Note: the PDK is modified. The flow below ran on IHP SG13G2 with a modified .lib file, in which the cells' delays, pin capacitances and power were randomly rescaled. The results are therefore not those of the original IHP SG13G2. The other PDK files (.lef, .gds, wire RC) are unchanged.

<file path="config.mk">
export PLATFORM = ihp-sg13g2
export DESIGN_NAME = sram16_ctrl
export DESIGN_NICKNAME = d
export VERILOG_FILES = /design/src/rtl/sram16_ctrl.sv
export SDC_FILE = /design/constraint.sdc
export NUM_CORES = 1
export LEC_CHECK = 0
export BUFFER_PORTS_ARGS = -buffer_cell sg13g2_buf_1
export CAP_MARGIN = 30
export CORE_MARGIN = 35
export CORE_UTILIZATION = 25
export DETAILED_ROUTE_END_ITERATION = 10
export LIB_FILES = /design/modified/sg13g2_stdcell_typ_1p20V_25C.lib
export PLACE_DENSITY = 0.47
export SYNTH_ARGS = -nofsm -noshare
export SYNTH_HDL_FRONTEND = slang
export SYNTH_SLANG_ARGS = --single-unit
export TNS_END_PERCENT = 1
</file>
<file path="constraint.sdc">
create_clock -name clk_i -period 2.65 [get_ports clk_i]
set_clock_uncertainty 0.15 [all_clocks]
set_input_delay 0.1325 -clock clk_i [delete_from_list [all_inputs] [get_ports clk_i]]
set_output_delay 0.1325 -clock clk_i [all_outputs]
set_load 0.02 [all_outputs]
</file>
<file path="src/rtl/sram16_ctrl.sv">
// Bus-slave controller for an asynchronous 16-bit byte-lane SRAM.
// Each bus transfer becomes one timed SRAM cycle: address setup, strobe, done, recovery.
//
// state   | meaning
// --------+---------------------------------------------------------------
// IDLE    | CE_n high; waiting for cyc & stb
// ACCESS  | CE_n low; first cycle is address setup, then OE_n/WE_n low
// DONE    | strobes released, CE_n low, write data still driven; ack
// RECOVER | all strobes high for TURN cycles before the next access
module sram16_ctrl #(
   parameter int ADR_W   = 19,
   parameter int RD_WAIT = 2,
   parameter int WR_WAIT = 2,
   parameter int TURN    = 1
) (
   input  logic              clk_i,
   input  logic              reset_i,
   input  logic [63:0]       s_adr_i,
   input  logic              s_cyc_i,
   input  logic              s_stb_i,
   input  logic              s_we_i,
   input  logic              s_siz_i,
   input  logic [15:0]       s_dat_i,
   output logic              s_ack_o,
   output logic [15:0]       s_dat_o,
   output logic [ADR_W-1:0]  sram_adr_o,
   output logic [15:0]       sram_dat_o,
   output logic              sram_dat_oe_o,
   input  logic [15:0]       sram_dat_i,
   output logic              sram_ce_n_o,
   output logic              sram_oe_n_o,
   output logic              sram_we_n_o,
   output logic              sram_ub_n_o,
   output logic              sram_lb_n_o
);

   localparam logic [3:0] RD_CNT   = 4'(RD_WAIT);
   localparam logic [3:0] WR_CNT   = 4'(WR_WAIT);
   localparam logic [3:0] TURN_CNT = 4'(TURN);

   typedef enum logic [1:0] {
      ST_IDLE    = 2'd0,
      ST_ACCESS  = 2'd1,
      ST_DONE    = 2'd2,
      ST_RECOVER = 2'd3
   } state_t;

   state_t      state;
   logic [3:0]  cnt;
   logic        setup_q;
   logic        we_q;
   logic        siz_q;
   logic        byte_hi_q;
   logic        abort_q;
   logic        ack_q;
   logic [15:0] hold_q;
   logic [15:0] rd_steer;

   // Address bits above the SRAM range alias onto the same locations.
   logic        unused_adr;
   assign unused_adr = ^s_adr_i[63:ADR_W+1];

   always_comb begin
      rd_steer = sram_dat_i;
      if (!siz_q) begin
         rd_steer = byte_hi_q ? {8'h00, sram_dat_i[15:8]} : {8'h00, sram_dat_i[7:0]};
      end
   end

   always_ff @(posedge clk_i or posedge reset_i) begin
      if (reset_i) begin
         state         <= ST_IDLE;
         cnt           <= 4'd0;
         setup_q       <= 1'b0;
         we_q          <= 1'b0;
         siz_q         <= 1'b0;
         byte_hi_q     <= 1'b0;
         abort_q       <= 1'b0;
         ack_q         <= 1'b0;
         hold_q        <= 16'h0000;
         sram_adr_o    <= '0;
         sram_dat_o    <= 16'h0000;
         sram_dat_oe_o <= 1'b0;
         sram_ce_n_o   <= 1'b1;
         sram_oe_n_o   <= 1'b1;
         sram_we_n_o   <= 1'b1;
         sram_ub_n_o   <= 1'b1;
         sram_lb_n_o   <= 1'b1;
      end else begin
         ack_q <= 1'b0;
         case (state)
            ST_IDLE: begin
               if (s_cyc_i && s_stb_i) begin
                  state       <= ST_ACCESS;
                  setup_q     <= 1'b1;
                  we_q        <= s_we_i;
                  siz_q       <= s_siz_i;
                  byte_hi_q   <= s_adr_i[0];
                  abort_q     <= 1'b0;
                  cnt         <= s_we_i ? WR_CNT : RD_CNT;
                  sram_adr_o  <= s_adr_i[ADR_W:1];
                  // Byte writes replicate the byte; the lane enables pick the half.
                  sram_dat_o  <= s_siz_i ? s_dat_i : {s_dat_i[7:0], s_dat_i[7:0]};
                  sram_ce_n_o <= 1'b0;
                  sram_ub_n_o <= ~(s_siz_i | s_adr_i[0]);
                  sram_lb_n_o <= ~(s_siz_i | ~s_adr_i[0]);
               end
            end

            ST_ACCESS: begin
               if (!s_cyc_i) begin
                  abort_q <= 1'b1;
               end
               if (setup_q) begin
                  setup_q       <= 1'b0;
                  sram_oe_n_o   <= we_q;
                  sram_we_n_o   <= ~we_q;
                  sram_dat_oe_o <= we_q;
               end else if (cnt == 4'd1) begin
                  state       <= ST_DONE;
                  sram_oe_n_o <= 1'b1;
                  sram_we_n_o <= 1'b1;
                  ack_q       <= s_cyc_i & ~abort_q;
                  if (!we_q) begin
                     hold_q <= rd_steer;
                  end
               end else begin
                  cnt <= cnt - 4'd1;
               end
            end

            ST_DONE: begin
               sram_ce_n_o   <= 1'b1;
               sram_ub_n_o   <= 1'b1;
               sram_lb_n_o   <= 1'b1;
               sram_dat_oe_o <= 1'b0;
               if (TURN_CNT == 4'd0) begin
                  state <= ST_IDLE;
               end else begin
                  state <= ST_RECOVER;
                  cnt   <= TURN_CNT;
               end
            end

            ST_RECOVER: begin
               if (cnt == 4'd1) begin
                  state <= ST_IDLE;
               end else begin
                  cnt <= cnt - 4'd1;
               end
            end

            default: state <= ST_IDLE;
         endcase
      end
   end

   assign s_ack_o = ack_q;
   assign s_dat_o = (state == ST_DONE && !we_q) ? hold_q : 16'h0000;

endmodule

</file>
<file path="ihp-sg13g2_excerpts/config.mk">
# Some lines of ihp-sg13g2/config.mk
# The design's config.mk overrides what is set with ?=.
export DONT_USE_CELLS += \
sg13g2_lgcp_1 \
sg13g2_sighold \
sg13g2_slgcp_1 \
sg13g2_dfrbp_2
export IO_PLACER_V ?= Metal2
export IO_PLACER_H ?= Metal3
export CORE_MARGIN ?= 17.5
export PLACE_DENSITY ?= 0.65
export MIN_ROUTING_LAYER    ?= Metal2
export MAX_ROUTING_LAYER    ?= Metal5
</file>
<file path="ihp-sg13g2_excerpts/tech.lef">
# Some lines of ihp-sg13g2/lef/sg13g2_tech.lef
LAYER Metal1
  TYPE ROUTING ;
  DIRECTION HORIZONTAL ;
  PITCH 0.42 ;
  WIDTH 0.16 ;
END Metal1
LAYER Metal2
  TYPE ROUTING ;
  DIRECTION VERTICAL ;
  PITCH 0.48 ;
  WIDTH 0.20 ;
END Metal2
LAYER Metal3
  TYPE ROUTING ;
  DIRECTION HORIZONTAL ;
  PITCH 0.42 ;
  WIDTH 0.20 ;
END Metal3
LAYER Metal4
  TYPE ROUTING ;
  DIRECTION VERTICAL ;
  PITCH 0.48 ;
  WIDTH 0.20 ;
END Metal4
LAYER Metal5
  TYPE ROUTING ;
  DIRECTION HORIZONTAL ;
  PITCH 0.42 ;
  WIDTH 0.20 ;
END Metal5
# Some lines of ihp-sg13g2/lef/sg13g2_stdcell.lef
SITE CoreSite
  CLASS CORE ;
  SIZE 0.48 BY 3.78 ;
END CoreSite
</file>
<file path="ihp-sg13g2_excerpts/setRC.tcl">
# Some lines of ihp-sg13g2/setRC.tcl
# Resistance in kohm and capacitance in pF, per um of wire. Final timing uses extracted values instead.
set_layer_rc -layer Metal2 -resistance 2.53519E-03 -capacitance 1.69121E-04
set_layer_rc -layer Metal3 -resistance 1.54329E-03 -capacitance 1.82832E-04
set_layer_rc -layer Metal4 -resistance 6.31424E-04 -capacitance 1.66454E-04
set_layer_rc -layer Metal5 -resistance 6.84051E-04 -capacitance 8.57431E-05
set_wire_rc -signal -resistance 2.07259E-03 -capacitance 1.73072E-04
set_wire_rc -clock -resistance 2.48603E-03 -capacitance 1.44812E-04
</file>
<file path="ihp-sg13g2_excerpts/modified/cells.lib">
/* modified .lib: these are not the original PDK's values */
/* An excerpt, not the whole library; the values are the modified ones that the flow read. Cells:
   for some kinds of gate, the type with the most instances after synthesis of run 1. It also covers
   part of the worst setup path after synthesis of run 1. Some of that path's arcs have their delay
   table, with only the index points near the path's slews and loads. Of an arc's conditions, only
   those that set its delay on the path are kept. Further tables are examples, with their first few
   index points only. Other cells, attributes and tables are omitted. */
/* /design/modified/sg13g2_stdcell_typ_1p20V_25C.lib (modified) */
library (sg13g2_stdcell_typ_1p20V_25C) {
  delay_model : table_lookup;
  capacitive_load_unit (1,pf);
  leakage_power_unit : "1pW";
  time_unit : "1ns";
  voltage_unit : "1V";
  nom_voltage : 1.2;
  power_lut_template (POWER_7x7ds1) {
    variable_1 : input_transition_time;
    variable_2 : total_output_net_capacitance;
  }
  lu_table_template (TIMING_DELAY_7x7ds1) {
    variable_1 : input_net_transition;
    variable_2 : total_output_net_capacitance;
  }
  power_lut_template (passive_POWER_7x1ds1) {
    variable_1 : input_transition_time;
  }
  cell (sg13g2_a21oi_1) {
    area : 9.072;
    cell_leakage_power : 258.718;
    pin (Y) {
      direction : "output";
      function : "!((A1*A2)+B1)";
      timing () {
        related_pin : "A1";
        timing_sense : negative_unate;
        timing_type : combinational;
        cell_rise (TIMING_DELAY_7x7ds1) {
          index_1 ("0.0186, 0.0966, 0.174");
          index_2 ("0.001, 0.0234, 0.039");
          values ( \
            "0.0703653, 0.268054, 0.403104", \
            "0.108972, 0.316743, 0.452429", \
            "0.130105, 0.357678, 0.49509" \
          );
        }
      }
      internal_power () {
        related_pin : "B1";
        rise_power (POWER_7x7ds1) {
          index_1 ("0.0186, 0.0966, 0.174");
          index_2 ("0.001, 0.0234, 0.039");
          values ( \
            "0.00308669, 0.00370255, 0.00364574", \
            "0.00300488, 0.00336001, 0.00342612", \
            "0.00321684, 0.00325465, 0.00333655" \
          );
        }
      }
    }
    pin (A1) {
      direction : "input";
      capacitance : 0.00289336;
    }
    pin (A2) {
      direction : "input";
      capacitance : 0.00292751;
    }
    pin (B1) {
      direction : "input";
      capacitance : 0.00276316;
    }
  }
  cell (sg13g2_and2_1) {
    area : 9.072;
    cell_leakage_power : 191.278;
    pin (X) {
      direction : "output";
      function : "(A*B)";
      timing () {
        related_pin : "A";
        timing_sense : positive_unate;
        timing_type : combinational;
        cell_rise (TIMING_DELAY_7x7ds1) {
          index_1 ("0.0186, 0.0966, 0.174");
          index_2 ("0.001, 0.0234, 0.039");
          values ( \
            "0.0735902, 0.149941, 0.198451", \
            "0.109321, 0.186752, 0.235178", \
            "0.132768, 0.211116, 0.259793" \
          );
        }
      }
    }
    pin (A) {
      direction : "input";
      capacitance : 0.00205947;
    }
    pin (B) {
      direction : "input";
      capacitance : 0.00205426;
    }
  }
  cell (sg13g2_buf_2) {
    area : 9.072;
    cell_leakage_power : 292.287;
    pin (X) {
      direction : "output";
      function : "A";
    }
    pin (A) {
      direction : "input";
      capacitance : 0.00220018;
    }
  }
  cell (sg13g2_buf_4) {
    area : 14.5152;
    pin (X) {
      direction : "output";
      function : "A";
      timing () {
        related_pin : "A";
        timing_sense : positive_unate;
        timing_type : combinational;
        cell_fall (TIMING_DELAY_7x7ds1) {
          index_1 ("0.0186, 0.0966");
          index_2 ("0.001, 0.0936, 0.156");
          values ( \
            "0.0930425, 0.188703, 0.241468", \
            "0.148769, 0.245932, 0.298931" \
          );
        }
      }
    }
    pin (A) {
      direction : "input";
      capacitance : 0.00310981;
    }
  }
  cell (sg13g2_buf_8) {
    area : 23.5872;
    pin (X) {
      direction : "output";
      function : "A";
      timing () {
        related_pin : "A";
        timing_sense : positive_unate;
        timing_type : combinational;
        cell_fall (TIMING_DELAY_7x7ds1) {
          index_1 ("0.0186, 0.0966");
          index_2 ("0.001, 0.1872, 0.312");
          values ( \
            "0.0939308, 0.19159, 0.24481", \
            "0.149295, 0.248757, 0.302066" \
          );
        }
      }
    }
    pin (A) {
      direction : "input";
      capacitance : 0.00719526;
    }
  }
  cell (sg13g2_dfrbpq_1) {
    area : 48.9888;
    cell_leakage_power : 1061.87;
    pin (Q) {
      direction : "output";
      function : "IQ";
      timing () {
        related_pin : "CLK";
        timing_sense : non_unate;
        timing_type : rising_edge;
        cell_fall (TIMING_DELAY_7x7ds1) {
          index_1 ("0.0186, 0.0966");
          index_2 ("0.001, 0.0234");
          values ( \
            "0.220628, 0.299039", \
            "0.274408, 0.353" \
          );
        }
      }
    }
    pin (CLK) {
      direction : "input";
      capacitance : 0.00276968;
      internal_power () {
        rise_power (passive_POWER_7x1ds1) {
          index_1 ("0.0186, 0.0966, 0.174");
          values ( \
            "0.0183377, 0.0176964, 0.0177403" \
          );
        }
      }
    }
    pin (D) {
      direction : "input";
      capacitance : 0.00141962;
    }
    pin (RESET_B) {
      direction : "input";
      capacitance : 0.00508666;
    }
    ff (IQ,IQN) {
      clear : "RESET_B'";
      clocked_on : "CLK";
      next_state : "D";
    }
  }
  cell (sg13g2_inv_1) {
    area : 5.4432;
    cell_leakage_power : 80.6441;
    pin (Y) {
      direction : "output";
      function : "!(A)";
      timing () {
        related_pin : "A";
        timing_sense : negative_unate;
        timing_type : combinational;
        cell_rise (TIMING_DELAY_7x7ds1) {
          index_1 ("0.0186, 0.0966, 0.174");
          index_2 ("0.001, 0.0234");
          values ( \
            "0.0252946, 0.104423", \
            "0.0489951, 0.156676", \
            "0.0608349, 0.198067" \
          );
        }
      }
    }
    pin (A) {
      direction : "input";
      capacitance : 0.00203589;
    }
  }
  cell (sg13g2_mux2_1) {
    area : 18.144;
    cell_leakage_power : 534.556;
    pin (X) {
      direction : "output";
      function : "(!S*A0)+(S*A1)";
      timing () {
        related_pin : "S";
        timing_sense : negative_unate;
        timing_type : combinational;
        when : "(A0 * !A1)";
        cell_rise (TIMING_DELAY_7x7ds1) {
          index_1 ("0.0186, 0.0966");
          index_2 ("0.001, 0.0234");
          values ( \
            "0.134052, 0.214373", \
            "0.172681, 0.253122" \
          );
        }
      }
      internal_power () {
        related_pin : "S";
        rise_power (POWER_7x7ds1) {
          index_1 ("0.0186, 0.0966");
          index_2 ("0.001, 0.0234");
          values ( \
            "0.0135244, 0.0140915", \
            "0.0133883, 0.0139266" \
          );
        }
      }
    }
    pin (A0) {
      direction : "input";
      capacitance : 0.00216883;
    }
    pin (A1) {
      direction : "input";
      capacitance : 0.00225;
    }
    pin (S) {
      direction : "input";
      capacitance : 0.00393924;
    }
  }
  cell (sg13g2_nand2_1) {
    area : 7.2576;
    cell_leakage_power : 100.745;
    pin (Y) {
      direction : "output";
      function : "!(A*B)";
    }
    pin (A) {
      direction : "input";
      capacitance : 0.00236646;
    }
    pin (B) {
      direction : "input";
      capacitance : 0.00244206;
    }
  }
  cell (sg13g2_nand4_1) {
    area : 10.8864;
    pin (Y) {
      direction : "output";
      function : "!(A*B*C*D)";
      timing () {
        related_pin : "B";
        timing_sense : negative_unate;
        timing_type : combinational;
        cell_fall (TIMING_DELAY_7x7ds1) {
          index_1 ("0.0186, 0.0966, 0.174, 0.3294");
          index_2 ("0.001, 0.0234");
          values ( \
            "0.0569786, 0.199358", \
            "0.0776836, 0.22498", \
            "0.0924288, 0.249276", \
            "0.113734, 0.293462" \
          );
        }
      }
    }
    pin (A) {
      direction : "input";
      capacitance : 0.00235424;
    }
    pin (B) {
      direction : "input";
      capacitance : 0.00246848;
    }
    pin (C) {
      direction : "input";
      capacitance : 0.00248384;
    }
    pin (D) {
      direction : "input";
      capacitance : 0.00245946;
    }
  }
  cell (sg13g2_nor2_1) {
    area : 7.2576;
    cell_leakage_power : 159.213;
    pin (Y) {
      direction : "output";
      function : "!(A+B)";
    }
    pin (A) {
      direction : "input";
      capacitance : 0.00285824;
    }
    pin (B) {
      direction : "input";
      capacitance : 0.00274392;
    }
  }
  cell (sg13g2_nor3_2) {
    area : 16.3296;
    pin (Y) {
      direction : "output";
      function : "!(A+B+C)";
      timing () {
        related_pin : "B";
        timing_sense : negative_unate;
        timing_type : combinational;
        cell_rise (TIMING_DELAY_7x7ds1) {
          index_1 ("0.0186, 0.0966");
          index_2 ("0.001, 0.0468");
          values ( \
            "0.0608156, 0.253231", \
            "0.083889, 0.280579" \
          );
        }
      }
    }
    pin (A) {
      direction : "input";
      capacitance : 0.00541411;
    }
    pin (B) {
      direction : "input";
      capacitance : 0.00540669;
    }
    pin (C) {
      direction : "input";
      capacitance : 0.00523754;
    }
  }
  cell (sg13g2_o21ai_1) {
    area : 9.072;
    cell_leakage_power : 315.334;
    pin (Y) {
      direction : "output";
      function : "!((A1+A2)*B1)";
      timing () {
        related_pin : "A1";
        timing_sense : negative_unate;
        timing_type : combinational;
        cell_rise (TIMING_DELAY_7x7ds1) {
          index_1 ("0.0186, 0.0966, 0.174");
          index_2 ("0.001, 0.0234");
          values ( \
            "0.0668415, 0.223627", \
            "0.0953483, 0.256032", \
            "0.113884, 0.283765" \
          );
        }
      }
    }
    pin (A1) {
      direction : "input";
      capacitance : 0.0023938;
    }
    pin (A2) {
      direction : "input";
      capacitance : 0.00237183;
    }
    pin (B1) {
      direction : "input";
      capacitance : 0.00227884;
    }
  }
  cell (sg13g2_or2_1) {
    area : 9.072;
    cell_leakage_power : 257.365;
    pin (X) {
      direction : "output";
      function : "(A+B)";
      timing () {
        related_pin : "A";
        timing_sense : positive_unate;
        timing_type : combinational;
        cell_rise (TIMING_DELAY_7x7ds1) {
          index_1 ("0.0186, 0.0966, 0.174");
          index_2 ("0.001, 0.0234");
          values ( \
            "0.0653854, 0.141916", \
            "0.108495, 0.185632", \
            "0.136297, 0.214442" \
          );
        }
      }
    }
    pin (A) {
      direction : "input";
      capacitance : 0.00202437;
    }
    pin (B) {
      direction : "input";
      capacitance : 0.00188364;
    }
  }
}
</file>
# results with the modified .lib
== Word-level counts from Yosys, hierarchy flattened ==
Index checks and enable logic that the tools add are counted.

* Reductions and logical operators: 17
* Eq/ne operators: 10
* Add/sub/neg operators: 1
* Bitwise logic cells: 9
* Muxes and demuxes: 31

{| class="wikitable"
|+ Operators by type and width
! cell !! number
|-
| 16-bit 2-to-1 mux || 3
|-
| 4-bit one-hot mux with 4 select lines || 1
|-
| 1-bit 2-to-1 mux || 12
|-
| 4-bit 2-to-1 mux || 3
|-
| 2-bit inequality test (second input constant) || 6
|-
| 1-bit one-hot mux with 2 select lines || 6
|-
| 2-bit AND reduction || 6
|-
| 2-bit 2-to-1 mux || 4
|-
| 8-bit 2-to-1 mux || 1
|-
| 2-bit one-hot mux with 4 select lines || 1
|-
| 4-bit AND reduction || 2
|-
| 2-bit nonzero test || 4
|-
| 1-bit inverter || 6
|-
| 2-bit == test (second input constant) || 2
|-
| 4-bit by 1-bit == test with 1-bit output (second input constant) || 1
|-
| 4-bit by 1-bit subtractor with 4-bit output (second input constant) || 1
|-
| 3-bit AND reduction || 1
|-
| 2-bit by 1-bit == test with 1-bit output (second input constant) || 1
|-
| 1-bit logical AND || 2
|-
| 2-bit zero test || 1
|-
| 1-bit OR || 2
|-
| 1-bit bitwise AND || 1
|-
| 1-bit zero test || 1
|}

* Word-level logic and storage cells: 85
* Bits of input ports: 102
* Output and inout bits: 58
* Register bits after elaboration: 69

== Logic depth before layout (Yosys ltp) ==
Gate-level depths: netlist of run 1.

* Depth in word-level cells: 5
* Depth in mapped cells: 6
* Mapped depth without buffers: 4

== Worst setup path after synthesis of run 1 ==
Ideal clock, no wire load.

* Path type: reg-to-reg
* Start: reg cnt[1]
* End: reg hold_q[0]
* Stages on the path, launching flop included: 6
* Slack: 1,411 ps
* Arrival time: 918 ps
* Data required time: 2,329 ps
* Path buffers: 2
* Setup time: 171 ps
* Clock period less this slack: 1,239 ps
* Cell sequence: dfrbpq_1 -> nor3_2 -> nand4_1 -> buf_4 -> buf_8 -> mux2_1

* Longest elaborated chain between the ends: 2

{| class="wikitable"
|+ Ends and longest elaborated chain
! what !! line !! RTL
|-
| start: declaration || 49 || <nowiki>logic [3:0] cnt;</nowiki>
|-
| start signal: assignment || 100 || <nowiki>cnt <= s_we_i ? WR_CNT : RD_CNT;</nowiki>
|-
| start signal: assignment || 128 || <nowiki>cnt <= cnt - 4'd1;</nowiki>
|-
| start signal: assignment || 149 || <nowiki>cnt <= cnt - 4'd1;</nowiki>
|-
| 4-bit by 1-bit == test with 1-bit output || 119 || <nowiki>end else if (cnt == 4'd1) begin</nowiki>
|-
| 4-bit AND reduction (no line) || n/a ||
|-
| end signal: assignment || 125 || <nowiki>hold_q <= rd_steer;</nowiki>
|-
| end: declaration || 56 || <nowiki>logic [15:0] hold_q;</nowiki>
|}

No other way between the ends.
A chain may end at the register's enable or synchronous reset.

== Final worst setup path of run 1 ==
* Start: reg state[1]
* End: out s_dat_o[4]

* Longest elaborated chain between the ends: 3

{| class="wikitable"
|+ Ends and longest elaborated chain
! what !! line !! RTL
|-
| start: declaration || 48 || <nowiki>state_t state;</nowiki>
|-
| start signal: assignment || 72 || <nowiki>state <= ST_IDLE;</nowiki>
|-
| start signal: assignment || 94 || <nowiki>state <= ST_ACCESS;</nowiki>
|-
| start signal: assignment || 120 || <nowiki>state <= ST_DONE;</nowiki>
|-
| 2-bit == test || 159 || <nowiki>assign s_dat_o = (state == ST_DONE && !we_q) ? hold_q : 16'h0000;</nowiki>
|-
| 1-bit logical AND || 159 ||
|-
| 16-bit 2-to-1 mux || 159 ||
|-
| end: declaration || 25 || <nowiki>output logic [15:0] s_dat_o,</nowiki>
|}

No other way between the ends.

== Use of the excerpt's cells after synthesis of run 1 ==
{| class="wikitable"
|+ Instances and area
! cell type !! number !! area (um^2)
|-
| dfrbpq_1 || 69 || 3,380.2
|-
| mux2_1 || 46 || 834.6
|-
| a21oi_1 || 23 || 208.7
|-
| and2_1 || 20 || 181.4
|-
| nand2_1 || 20 || 145.2
|-
| o21ai_1 || 16 || 145.2
|-
| nor2_1 || 16 || 116.1
|-
| inv_1 || 12 || 65.3
|-
| buf_2 || 7 || 63.5
|-
| buf_8 || 6 || 141.5
|-
| buf_4 || 4 || 58.1
|-
| nand4_1 || 2 || 21.8
|-
| or2_1 || 2 || 18.1
|-
| nor3_2 || 1 || 16.3
|-
| other types (10) || 40 || 402.6
|-
| all cells || 284 || 5,798.7
|}

== Worst setup path after synthesis of run 1, arc by arc ==
Ideal clock, no wire load.

* Path type: reg-to-reg
* Launch clock arrival: 0.0000 ns

{| class="wikitable"
|+ Arc by arc
! cell type !! timing arc !! edges !! slew at the input (ns) !! output load (pF) !! cell delay (ns) !! output arrival (ns)
|-
| dfrbpq_1 || CLK to Q || rise to fall || 0.0000 || 0.0183 || 0.2682 || 0.2682
|-
| nor3_2 || B to Y || fall to rise || 0.0915 || 0.0100 || 0.1211 || 0.3893
|-
| nand4_1 || B to Y || rise to fall || 0.0989 || 0.0030 || 0.0912 || 0.4805
|-
| buf_4 || A to X || fall to fall || 0.0635 || 0.0305 || 0.1559 || 0.6364
|-
| buf_8 || A to X || fall to fall || 0.0582 || 0.0266 || 0.1356 || 0.7720
|-
| mux2_1 || S to X || fall to rise || 0.0399 || 0.0014 || 0.1461 || 0.9180
|}

* Arrival time: 0.9180 ns
* Data required time: 2.3294 ns
* Slack: 1.4113 ns

# results with the modified .lib
==> metrics.cfg, run 1 <==
[sta]
period_share_pct = 78.53
maxSlewHeadroom_pct = 87.89
fmax_ghz = 0.4805
post-route-min-period_ns = 2.081
slew_viol_final = 0
fanout_violations = 1
setup_tns_ns = 0
hold_viol_final = 0
setup_viol = 0
tightest_slew_ns = 0.3036
grt_setup_unrepaired = no

[yosys]
synth_nets = 386
ys_types = 24
synth_cells = 284
ys_seq_area_share_pct = 58.29
synth_area_per_cell_sq_um = 20.42
syn_area_sq_mm = 0.005799
ys_ff_latch = 69
synth-main-ff-cell = dfrbpq_1
ys_warn_count = 1

[global_route]
grt.total_usage_pct = 4.150
grt_max_degree = 17
grt_pass1_wl_um = 21930
antenna_found_initial = 0
globalRouteOverflowTotal = 0
grt_pass1_vias = 2921

[worst_setup_path]
endpoint_kind = output port
crit_path_start_kind = register
r2r_start = state[0]
r2r_cells = 4
worst_setup_path_startpoint = state[1]
critPathRequiredTime_ns = 2.37
crit_path_end = s_dat_o[4]
path_max_fanout = 8
rrSetupSlack_ns = 0.81
path_class = reg2out
worstPathArrival_ns = 1.80
regToRegEndpoint = sram_dat_o[4]

[die]
rows = 39
core-area_sq_mm = 0.02243
initial_utilization_pct = 25.85
die_h_um = 222.3
die_area_sq_mm = 0.04942
ios = 160
taps = 0
die-width_um = 222.3

[power_and_ir_drop]
p_leak_nw = 1210
power_density_mw_per_mm2 = 771.8
vdd_drop_max_uv = 5410

[min_path]
hp-class = in2async

[cts]
clkTransAtPathRegs_ns = 0.04
cts-buffers-inserted = 17
worstSkewPairLatency_ns = 0.43
htree_levels = 4
cts_tree = built
clock_sinks = 69
post_cts_resized = 0
clockBufferDepth = 2
cts_root_buf = buf_8

[outcome]
status = finished, violations left
violations = max-fanout violations

[detailed_routing]
vias = 2715
ant_nets = 0
routed_via_density = 5.419
wire_per_inst_um = 30.82
wl_um = 15440
dr.pass1.iters = 4
first_iter_violations = 110
drc = 0

[layout]
nets = 594
register_area_sq_mm = 0.003380
final_common_cell = buf_1
fin_area_sq_mm = 0.008451
multi_input_area_sq_mm = 0.002090
final_cell_mix = buf_1, dfrbpq_1, dlygate4sd3_1
final_cells = 501
area_delta_synth_final_pct = 45.74
drive_gt1_share_pct = 6.587
fillers = 1390
antenna_cells = 0

[place]
io_buffers = 115
placed_area_sq_mm = 0.006628
dp_hpwl_um = 12120
globalplace.congestion = 0.5512
placed_cells = 417

[flow_run]
cap_violations = 0

-- state kept, by name, indices dropped and copies added, names as in the netlist --
signal,cells
hold_q,16
sram_dat_oe_o,1
sram_dat_o,16
byte_hi_q,1
sram_ce_n_o,1
sram_lb_n_o,1
abort_q,1
sram_we_n_o,1
sram_adr_o,19
setup_q,1
siz_q,1
we_q,1
sram_oe_n_o,1
s_ack_o,1
state,2
sram_ub_n_o,1
cnt,4
-- power by group --
part,switching (W),internal [W]
combinational,0.000564,0.000711
sequential,0.000156,0.00340
clock,0.000363,0.00132
total,0.00108,0.00544
-- through the flow --
stage | power [W] | setup WS (ns) | hold WS (ns) | utilization [%]
global route | 0.006759 | 0.3831 | 0.02322 | 37.68
CTS | 0.006586 | 0.5244 | 0.003974 | 37.68
floorplan | 0.004458 | 0.4848 | 0.09780 | -
global placement | 0.004817 | 0.7851 | 0.1963 | 29.55
finish | 0.006523 | 0.5690 | 0.01466 | 37.68
detailed placement | 0.004827 | 0.7764 | 0.1985 | 29.55
-- area by class of cell --
cell class                      count  area share, %
Clock buffer                       28          10.76
Inverter                           12         0.7729
Multi-Input combinational cell    186          24.73
Sequential cell                    69          40.00
Timing Repair Buffer              206          23.74
-- cells in the mapped netlist (4+ instances only) --
| cell type | count | share of area (%) |
|---|---|---|
| nand2b_1 | 9 | 1.4 |
| a22oi_1 | 4 | 0.75 |
| nand2_1 | 20 | 2.5 |
| buf_2 | 7 | 1.1 |
| inv_1 | 12 | 1.1 |
| nor2_1 | 16 | 2.0 |
| o21ai_1 | 16 | 2.5 |
| buf_4 | 4 | 1.0 |
| and2_1 | 20 | 3.1 |
| buf_8 | 6 | 2.4 |
| nor2b_1 | 14 | 2.2 |
| mux2_1 | 46 | 14 |
| a21o_1 | 4 | 0.88 |
| a21oi_1 | 23 | 3.6 |
| dfrbpq_1 | 69 | 58 |
-- cell families after synthesis --
logic type | count (synthesis) | synth area share, %
AOI/OAI and AO/OA | 49 | 8.227
muxes | 46 | 14.39
and+or+nand+nor | 91 | 13.42
DFF | 69 | 58.29
buffers and inverters | 29 | 5.663
-- metal layers --
metal	wire, um	GRT usage, %	part of all wire [%]
Metal2	7660	9.576	50
Metal5	0	0	0
Metal4	168	0	1.1
Metal3	7610	7.242	49
-- how the worst min path moves through the flow --
| stage | from | endpoint | slack [ns] | depth (start not counted) |
|---|---|---|---|---|
| floorplan | sram_dat_i[10] | hold_q[10] | 0.1 | 2 |
| global placement | hold_q[10] | hold_q[10] | 0.20 | 2 |
| detailed placement | hold_q[15] | hold_q[15] | 0.20 | 2 |
| CTS | reset_i | state[0] | 0.004 | 2 |
| global route | reset_i | state[0] | 0.02 | 2 |
| finish | reset_i | state[0] | 0.01 | 2 |
-- critical path, cell delays in order (launching register included) --
cell	delay [ns]
dfrbpq_1	0.34
nand2b_1	0.12
nor2_2	0.11
buf_1	0.22
buf_1	0.24
and2_1	0.14
buf_1	0.20
-- what timing repair did --
action / 4_1_cts / 5_1_grt
setup buffers: 0 / 0
hold buffers: 56 / 0
endpoints found under the hold margin: 57 / 0
setup endpoints to repair: 0 / 0
Note: power is estimated with default switching activity, not from simulation.
==> run 2: changes to the inputs <==
--- a/config.mk
+++ b/config.mk
@@ -11,7 +11,7 @@
 export CORE_UTILIZATION = 25
 export DETAILED_ROUTE_END_ITERATION = 10
 export LIB_FILES = /design/modified/sg13g2_stdcell_typ_1p20V_25C.lib
-export PLACE_DENSITY = 0.47
+export PLACE_DENSITY = 0.49
 export SYNTH_ARGS = -nofsm -noshare
 export SYNTH_HDL_FRONTEND = slang
 export SYNTH_SLANG_ARGS = --single-unit
==> constraint.sdc (replaced) <==
create_clock -name clk_i -period 1.76 [get_ports clk_i]
set_clock_uncertainty 0.15 [all_clocks]
set_input_delay 0.088 -clock clk_i [delete_from_list [all_inputs] [get_ports clk_i]]
set_output_delay 0.088 -clock clk_i [all_outputs]
set_load 0.02 [all_outputs]
# results with the modified .lib
==> metrics.cfg, run 2 (synthesis results as in run 1) <==
[outcome]
status = finished, violations left  ; unchanged
violations = max-fanout violations  ; unchanged

[worst_setup_path]
path_max_fanout = 5  ; was 8
critPathRequiredTime_ns = 1.52  ; was 2.37 ns
crit_path_start_kind = register  ; unchanged
r2r_start = state[0]  ; unchanged
rrSetupSlack_ns = 0.14  ; was 0.81 ns
endpoint_kind = output port  ; unchanged
path_class = reg2out  ; unchanged
slowest_delay_ns = 0.26  ; was 0.34 ns
r2r_cells = 5  ; was 4
regToRegEndpoint = sram_dat_o[1]  ; was sram_dat_o[4]
worst_setup_path_startpoint = state[0]  ; was state[1]
cp_common_cell = buf_8  ; was buf_1
worstPathArrival_ns = 1.50  ; was 1.80 ns
critical_path.slowest_cell = dfrbpq_1  ; unchanged
worstPathCellList = buf_2 > nand2b_1 > nor2_2 > buf_8 > and2_1 > buf_8  ; was nand2b_1 > nor2_2 > buf_1 > buf_1 > and2_1 > buf_1

[detailed_routing]
routed_via_density = 5.265  ; was 5.419
wire_per_inst_um = 30.42  ; was 30.82 um
top_layer = Metal4  ; unchanged
wl_metal4_um = 120  ; was 168 um
first_iter_violations = 80  ; was 110
wl_metal2_um = 8147  ; was 7660 um
wl_um = 15520  ; was 15,440 um
vias = 2685  ; was 2,715
dr.pass1.iters = 4  ; unchanged
drc = 0  ; unchanged
ant_nets = 0  ; unchanged
wl_metal3_um = 7247  ; was 7610 um

[sta]
whs_ns = 0.01688  ; was 0.01466 ns
fanout_violations = 1  ; unchanged
fmax_ghz = 0.5748
slew_viol_final = 0  ; unchanged
worst_slack_ns = 0.02021  ; was 0.5690 ns
setup_viol = 0  ; unchanged
maxSlewHeadroom_pct = 86.48  ; was 87.89%
post-route-min-period_ns = 1.740
hold_viol_final = 0  ; unchanged
grt_setup_unrepaired = yes  ; was no
period_share_pct = 98.85
tightest_slew_ns = 0.3391  ; was 0.3036 ns

[min_path]
hp-start = s_stb_i
hold_path_end = sram_dat_o[12]
hold_depth = 6
hp-class = in2reg  ; was in2async

[cts]
clockBufferDepth = 2  ; unchanged
worstSkewPairLatency_ns = 0.43  ; about the same
cts_tree = built  ; unchanged
cts-buffers-inserted = 17  ; unchanged
cts_root_buf = buf_8  ; unchanged
clkTransAtPathRegs_ns = 0.04  ; about the same
clock_sinks = 69  ; unchanged
htree_levels = 4  ; unchanged

[place]
dp_hpwl_um = 12040  ; was 12,120 um
placed_cells = 422  ; was 417
globalplace.congestion = 0.5447  ; was 0.5512
io_buffers = 115  ; unchanged
placed_area_sq_mm = 0.006672  ; was 0.006628 sq mm
pre_cts_slack_ns = 0.08133  ; was 0.7764 ns

[flow_run]
cap_violations = 0  ; unchanged

[global_route]
grt.total_usage_pct = 4.242  ; was 4.150%
grt_pass1_vias = 3049  ; was 2,921
antenna_found_initial = 0  ; unchanged
globalRouteOverflowTotal = 0  ; unchanged
grt_max_degree = 17  ; unchanged
grt_pass1_wl_um = 22510  ; was 21,930 um

[power_and_ir_drop]
power_density_mw_per_mm2 = 1123  ; was 771.8 mW/mm^2
p_leak_nw = 1204  ; was 1210 nW
vdd_drop_max_uv = 10940  ; was 5410 uV

[die]
core-area_sq_mm = 0.02243  ; unchanged
rows = 39  ; unchanged
die_area_sq_mm = 0.04942  ; unchanged
die_h_um = 222.3  ; unchanged
ios = 160  ; unchanged
taps = 0  ; unchanged
die-width_um = 222.3  ; unchanged
initial_utilization_pct = 25.85  ; unchanged

[layout]
largest_reg_flops = 19  ; unchanged
area_delta_synth_final_pct = 51.81  ; was 45.74%
fin_area_sq_mm = 0.008803  ; was 0.008451 sq mm
drive_gt1_share_pct = 11.37  ; was 6.587%
final_common_cell = buf_1  ; unchanged
final_cell_mix = buf_1, dfrbpq_1, dlygate4sd3_1  ; unchanged
final_cells = 510  ; was 501
nets = 603  ; was 594
final_util_pct = 39.25  ; was 37.68%
reg.largest.list = sram_adr_o x19, hold_q x16, sram_dat_o x16  ; unchanged
antenna_cells = 0  ; unchanged
regMostFlops = sram_adr_o  ; unchanged

## run 2: cell types whose count changed in the layout (fill, tap and decap cells not counted)
cell	before	now
buf_8	1	17
inv_2	0	1
inv_1	12	11
dlygate4sd3_1	56	57
buf_2	2	10
buf_1	148	132
## run 2: what timing repair did
item,CTS,global route
gates cloned,0,0
hold buffers,57,0
pin swaps,5,3
setup buffers,3,0
endpoints found under the hold margin,57,0
gates resized for setup,32,5
setup endpoints to repair,13,26
## run 2: power breakdown
group          switching (W)  internal (W)
registers           0.000235       0.00512
logic               0.000864       0.00114
clock network       0.000532       0.00200
total                0.00163       0.00825
## run 2: critical path: cells and delay by family, from the launching register on
kind,cells,cell delay [ns]
buffers and inverters,3,0.44
AND/OR/NAND/NOR,3,0.37
flip-flops,1,0.26
## run 2: worst max-delay path by stage
stage	endpoint	cells past startpoint
after global routing	s_dat_o[0]	6
after detailed placement	sram_adr_o[15]	4
after global placement	sram_adr_o[2]	4
after CTS	s_dat_o[1]	6
final	s_dat_o[14]	6
after floorplan	abort_q	1
## run 2: routing by layer
| layer | vias up | global-route usage [%] |
|---|---|---|
| Metal3 | 16 | 7.256 |
| Metal4 | 0 | 0.1062 |
| Metal5 | - | 0 |
| Metal1 | 1462 | - |
| Metal2 | 1207 | 9.868 |
## run 2: cell type report
type / count / area [sq um]
multi-input cells: 186 / 2090
fillers: 1365 / 13630
repair buffers: 215 / 2357
flip-flops and latches: 69 / 3380
clock buffers: 28 / 909.0
inverters: 12 / 67.13
## run 2: metrics by stage
step | TNS, ns | total power [W]
global placement | 0 | 0.007253
finish | 0 | 0.009887
CTS | -0.05930 | 0.009971
global route | -0.9592 | 0.01024
floorplan | 0 | 0.006702
detailed placement | 0 | 0.007271
==> run 3: changes to the inputs <==
--- a/config.mk
+++ b/config.mk
@@ -11,7 +11,7 @@
 export CORE_UTILIZATION = 25
 export DETAILED_ROUTE_END_ITERATION = 10
 export LIB_FILES = /design/modified/sg13g2_stdcell_typ_1p20V_25C.lib
-export PLACE_DENSITY = 0.49
+export PLACE_DENSITY = 0.51
 export SYNTH_ARGS = -nofsm -noshare
 export SYNTH_HDL_FRONTEND = slang
 export SYNTH_SLANG_ARGS = --single-unit
# results with the modified .lib
==> metrics.cfg, run 3 (synthesis results as in run 1) <==
[layout]
fillers = 1369  ; was 1,365
largest_reg_flops = 19  ; unchanged
final_cell_mix = buf_1, dfrbpq_1, dlygate4sd3_1  ; unchanged
drive_gt1_share_pct = 12.50  ; was 11.37%
area_delta_synth_final_pct = 52.50  ; was 51.81%
nets = 605  ; was 603
reg.largest.list = sram_adr_o x19, hold_q x16, sram_dat_o x16  ; unchanged
multi_input_area_sq_mm = 0.002090  ; unchanged
antenna_cells = 0  ; unchanged
final_common_cell = buf_1  ; unchanged
final_util_pct = 39.42  ; was 39.25%
regMostFlops = sram_adr_o  ; unchanged
register_area_sq_mm = 0.003382  ; was 0.003380 sq mm

[sta]
worst_slack_ns = 0.02970  ; was 0.02021 ns
grt_setup_unrepaired = yes  ; unchanged
hold_viol_final = 0  ; unchanged
maxSlewHeadroom_pct = 87.25  ; was 86.48%
period_share_pct = 98.31  ; was 98.85%
slew_viol_final = 0  ; unchanged
fanout_violations = 1  ; unchanged
setup_tns_ns = 0  ; unchanged
whs_ns = 0.06163  ; was 0.01688 ns
post-route-min-period_ns = 1.730  ; was 1.740 ns
tightest_slew_ns = 0.3197  ; was 0.3391 ns
fmax_ghz = 0.5779  ; was 0.5748 GHz
setup_viol = 0  ; unchanged

[detailed_routing]
first_iter_violations = 54  ; was 80
routed_via_density = 5.332  ; was 5.265
wire_per_inst_um = 30.95  ; was 30.42 um
wl_metal3_um = 7256  ; was 7247 um
wl_um = 15850  ; was 15,520 um
top_layer = Metal5  ; was Metal4
vias = 2730  ; was 2,685
drc = 0  ; unchanged
ant_nets = 0  ; unchanged
wl_metal2_um = 8548  ; was 8147 um
dr.pass1.iters = 4  ; unchanged
wl_metal4_um = 37  ; was 120 um

[cts]
worstSkewPairLatency_ns = 0.43  ; about the same
clkTransAtPathRegs_ns = 0.04  ; about the same
cts_tree = built  ; unchanged
cts-buffers-inserted = 17  ; unchanged
cts_root_buf = buf_8  ; unchanged
clockBufferDepth = 2  ; unchanged
clock_sinks = 69  ; unchanged
htree_levels = 4  ; unchanged

[outcome]
status = finished, violations left  ; unchanged
violations = max-fanout violations  ; unchanged

[min_path]
hp-start = s_stb_i  ; unchanged
hp-class = in2reg  ; unchanged

[die]
taps = 0  ; unchanged
ios = 160  ; unchanged
rows = 39  ; unchanged
initial_utilization_pct = 25.85  ; unchanged
die_h_um = 222.3  ; unchanged
die_area_sq_mm = 0.04942  ; unchanged
core-area_sq_mm = 0.02243  ; unchanged
die-width_um = 222.3  ; unchanged

[global_route]
grt.total_usage_pct = 4.289  ; was 4.242%
grt_max_degree = 17  ; unchanged
grt_pass1_vias = 2988  ; was 3,049
grt_pass1_wl_um = 22620  ; was 22,510 um
globalRouteOverflowTotal = 0  ; unchanged
antenna_found_initial = 0  ; unchanged

[worst_setup_path]
path_class = reg2out  ; unchanged
critical_path.slowest_cell = dfrbpq_1  ; unchanged
r2r_start = state[0]  ; unchanged
crit_path_start_kind = register  ; unchanged
endpoint_kind = output port  ; unchanged
worstPathArrival_ns = 1.49  ; was 1.50 ns
worst_setup_path_startpoint = state[0]  ; unchanged
slowest_delay_ns = 0.27  ; was 0.26 ns
critPathRequiredTime_ns = 1.52  ; about the same
worstPathCellList = buf_2 > nand2b_1 > nor2_2 > buf_8 > and2_1 > buf_8  ; unchanged
cp_common_cell = buf_8  ; unchanged
path_max_fanout = 8  ; was 5

[place]
pre_cts_slack_ns = 0.07050  ; was 0.08133 ns
dp_hpwl_um = 12340  ; was 12,040 um
globalplace.congestion = 0.5495  ; was 0.5447
io_buffers = 115  ; unchanged

[power_and_ir_drop]
vdd_drop_max_uv = 11730  ; was 10,940 uV
total_power_w = 0.009929  ; was 0.009887 W
p_leak_nw = 1200  ; was 1204 nW
power_density_mw_per_mm2 = 1123  ; about the same

[flow_run]
cap_violations = 0  ; unchanged

==> run 3: per-stage QoR <==
step | cells | instance area [sq um]
2_1_floorplan | 284 | 5801
3_5_place_dp | 422 | 6681
3_3_place_gp | 422 | 6681
5_1_grt | 512 | 8843
6_report | 512 | 8843
4_1_cts | 510 | 8823
==> run 3: report_power, final <==
group	switching, W	internal (W)	total [W]
combinational	0.000866	0.00116	0.00203
clock	0.000538	0.00199	0.00253
sequential	0.000237	0.00513	0.00536
==> run 3: critical path: cells and delay by family (launching register included) <==
kind / cells / cell delay, ns
flip-flops: 1 / 0.27
AND/OR/NAND/NOR: 3 / 0.35
buffers and inverters: 3 / 0.44
==> run 3: metal layers <==
metal / up-vias / GRT usage (%)
Metal2: 1241 / 10.29
Metal1: 1475 / -
Metal3: 12 / 7.172
Metal5: - / 0
Metal4: 2 / 0
==> run 3: layout make-up <==
cell class	instances	area share, %
Sequential cell	69	38.24
Inverter	12	0.7591
Clock buffer	28	10.28
Multi-Input combinational cell	186	23.64
Timing Repair Buffer	217	27.08
==> run 3: repair_timing <==
action	4_1_cts	5_1_grt
setup endpoints to repair	14	31
hold buffers	57	0
pin swaps	3	2
resized for setup	37	3
setup buffers	3	2
endpoints found under the hold margin	57	0
==> run 3: final timing paths <==
path / depth (start not counted) / slack [ns] / to
setup / recovery: 6 / 0.03 / s_dat_o[1]
hold / removal: 6 / 0.06 / sram_dat_o[11]
setup reg to reg: 6 / 0.10 / sram_we_n_o
hold reg to reg: 2 / 0.21 / hold_q[11]
max in group asynchronous: 4 / 0.91 / sram_adr_o[18]
min in group asynchronous: 3 / 0.10 / sram_adr_o[7]
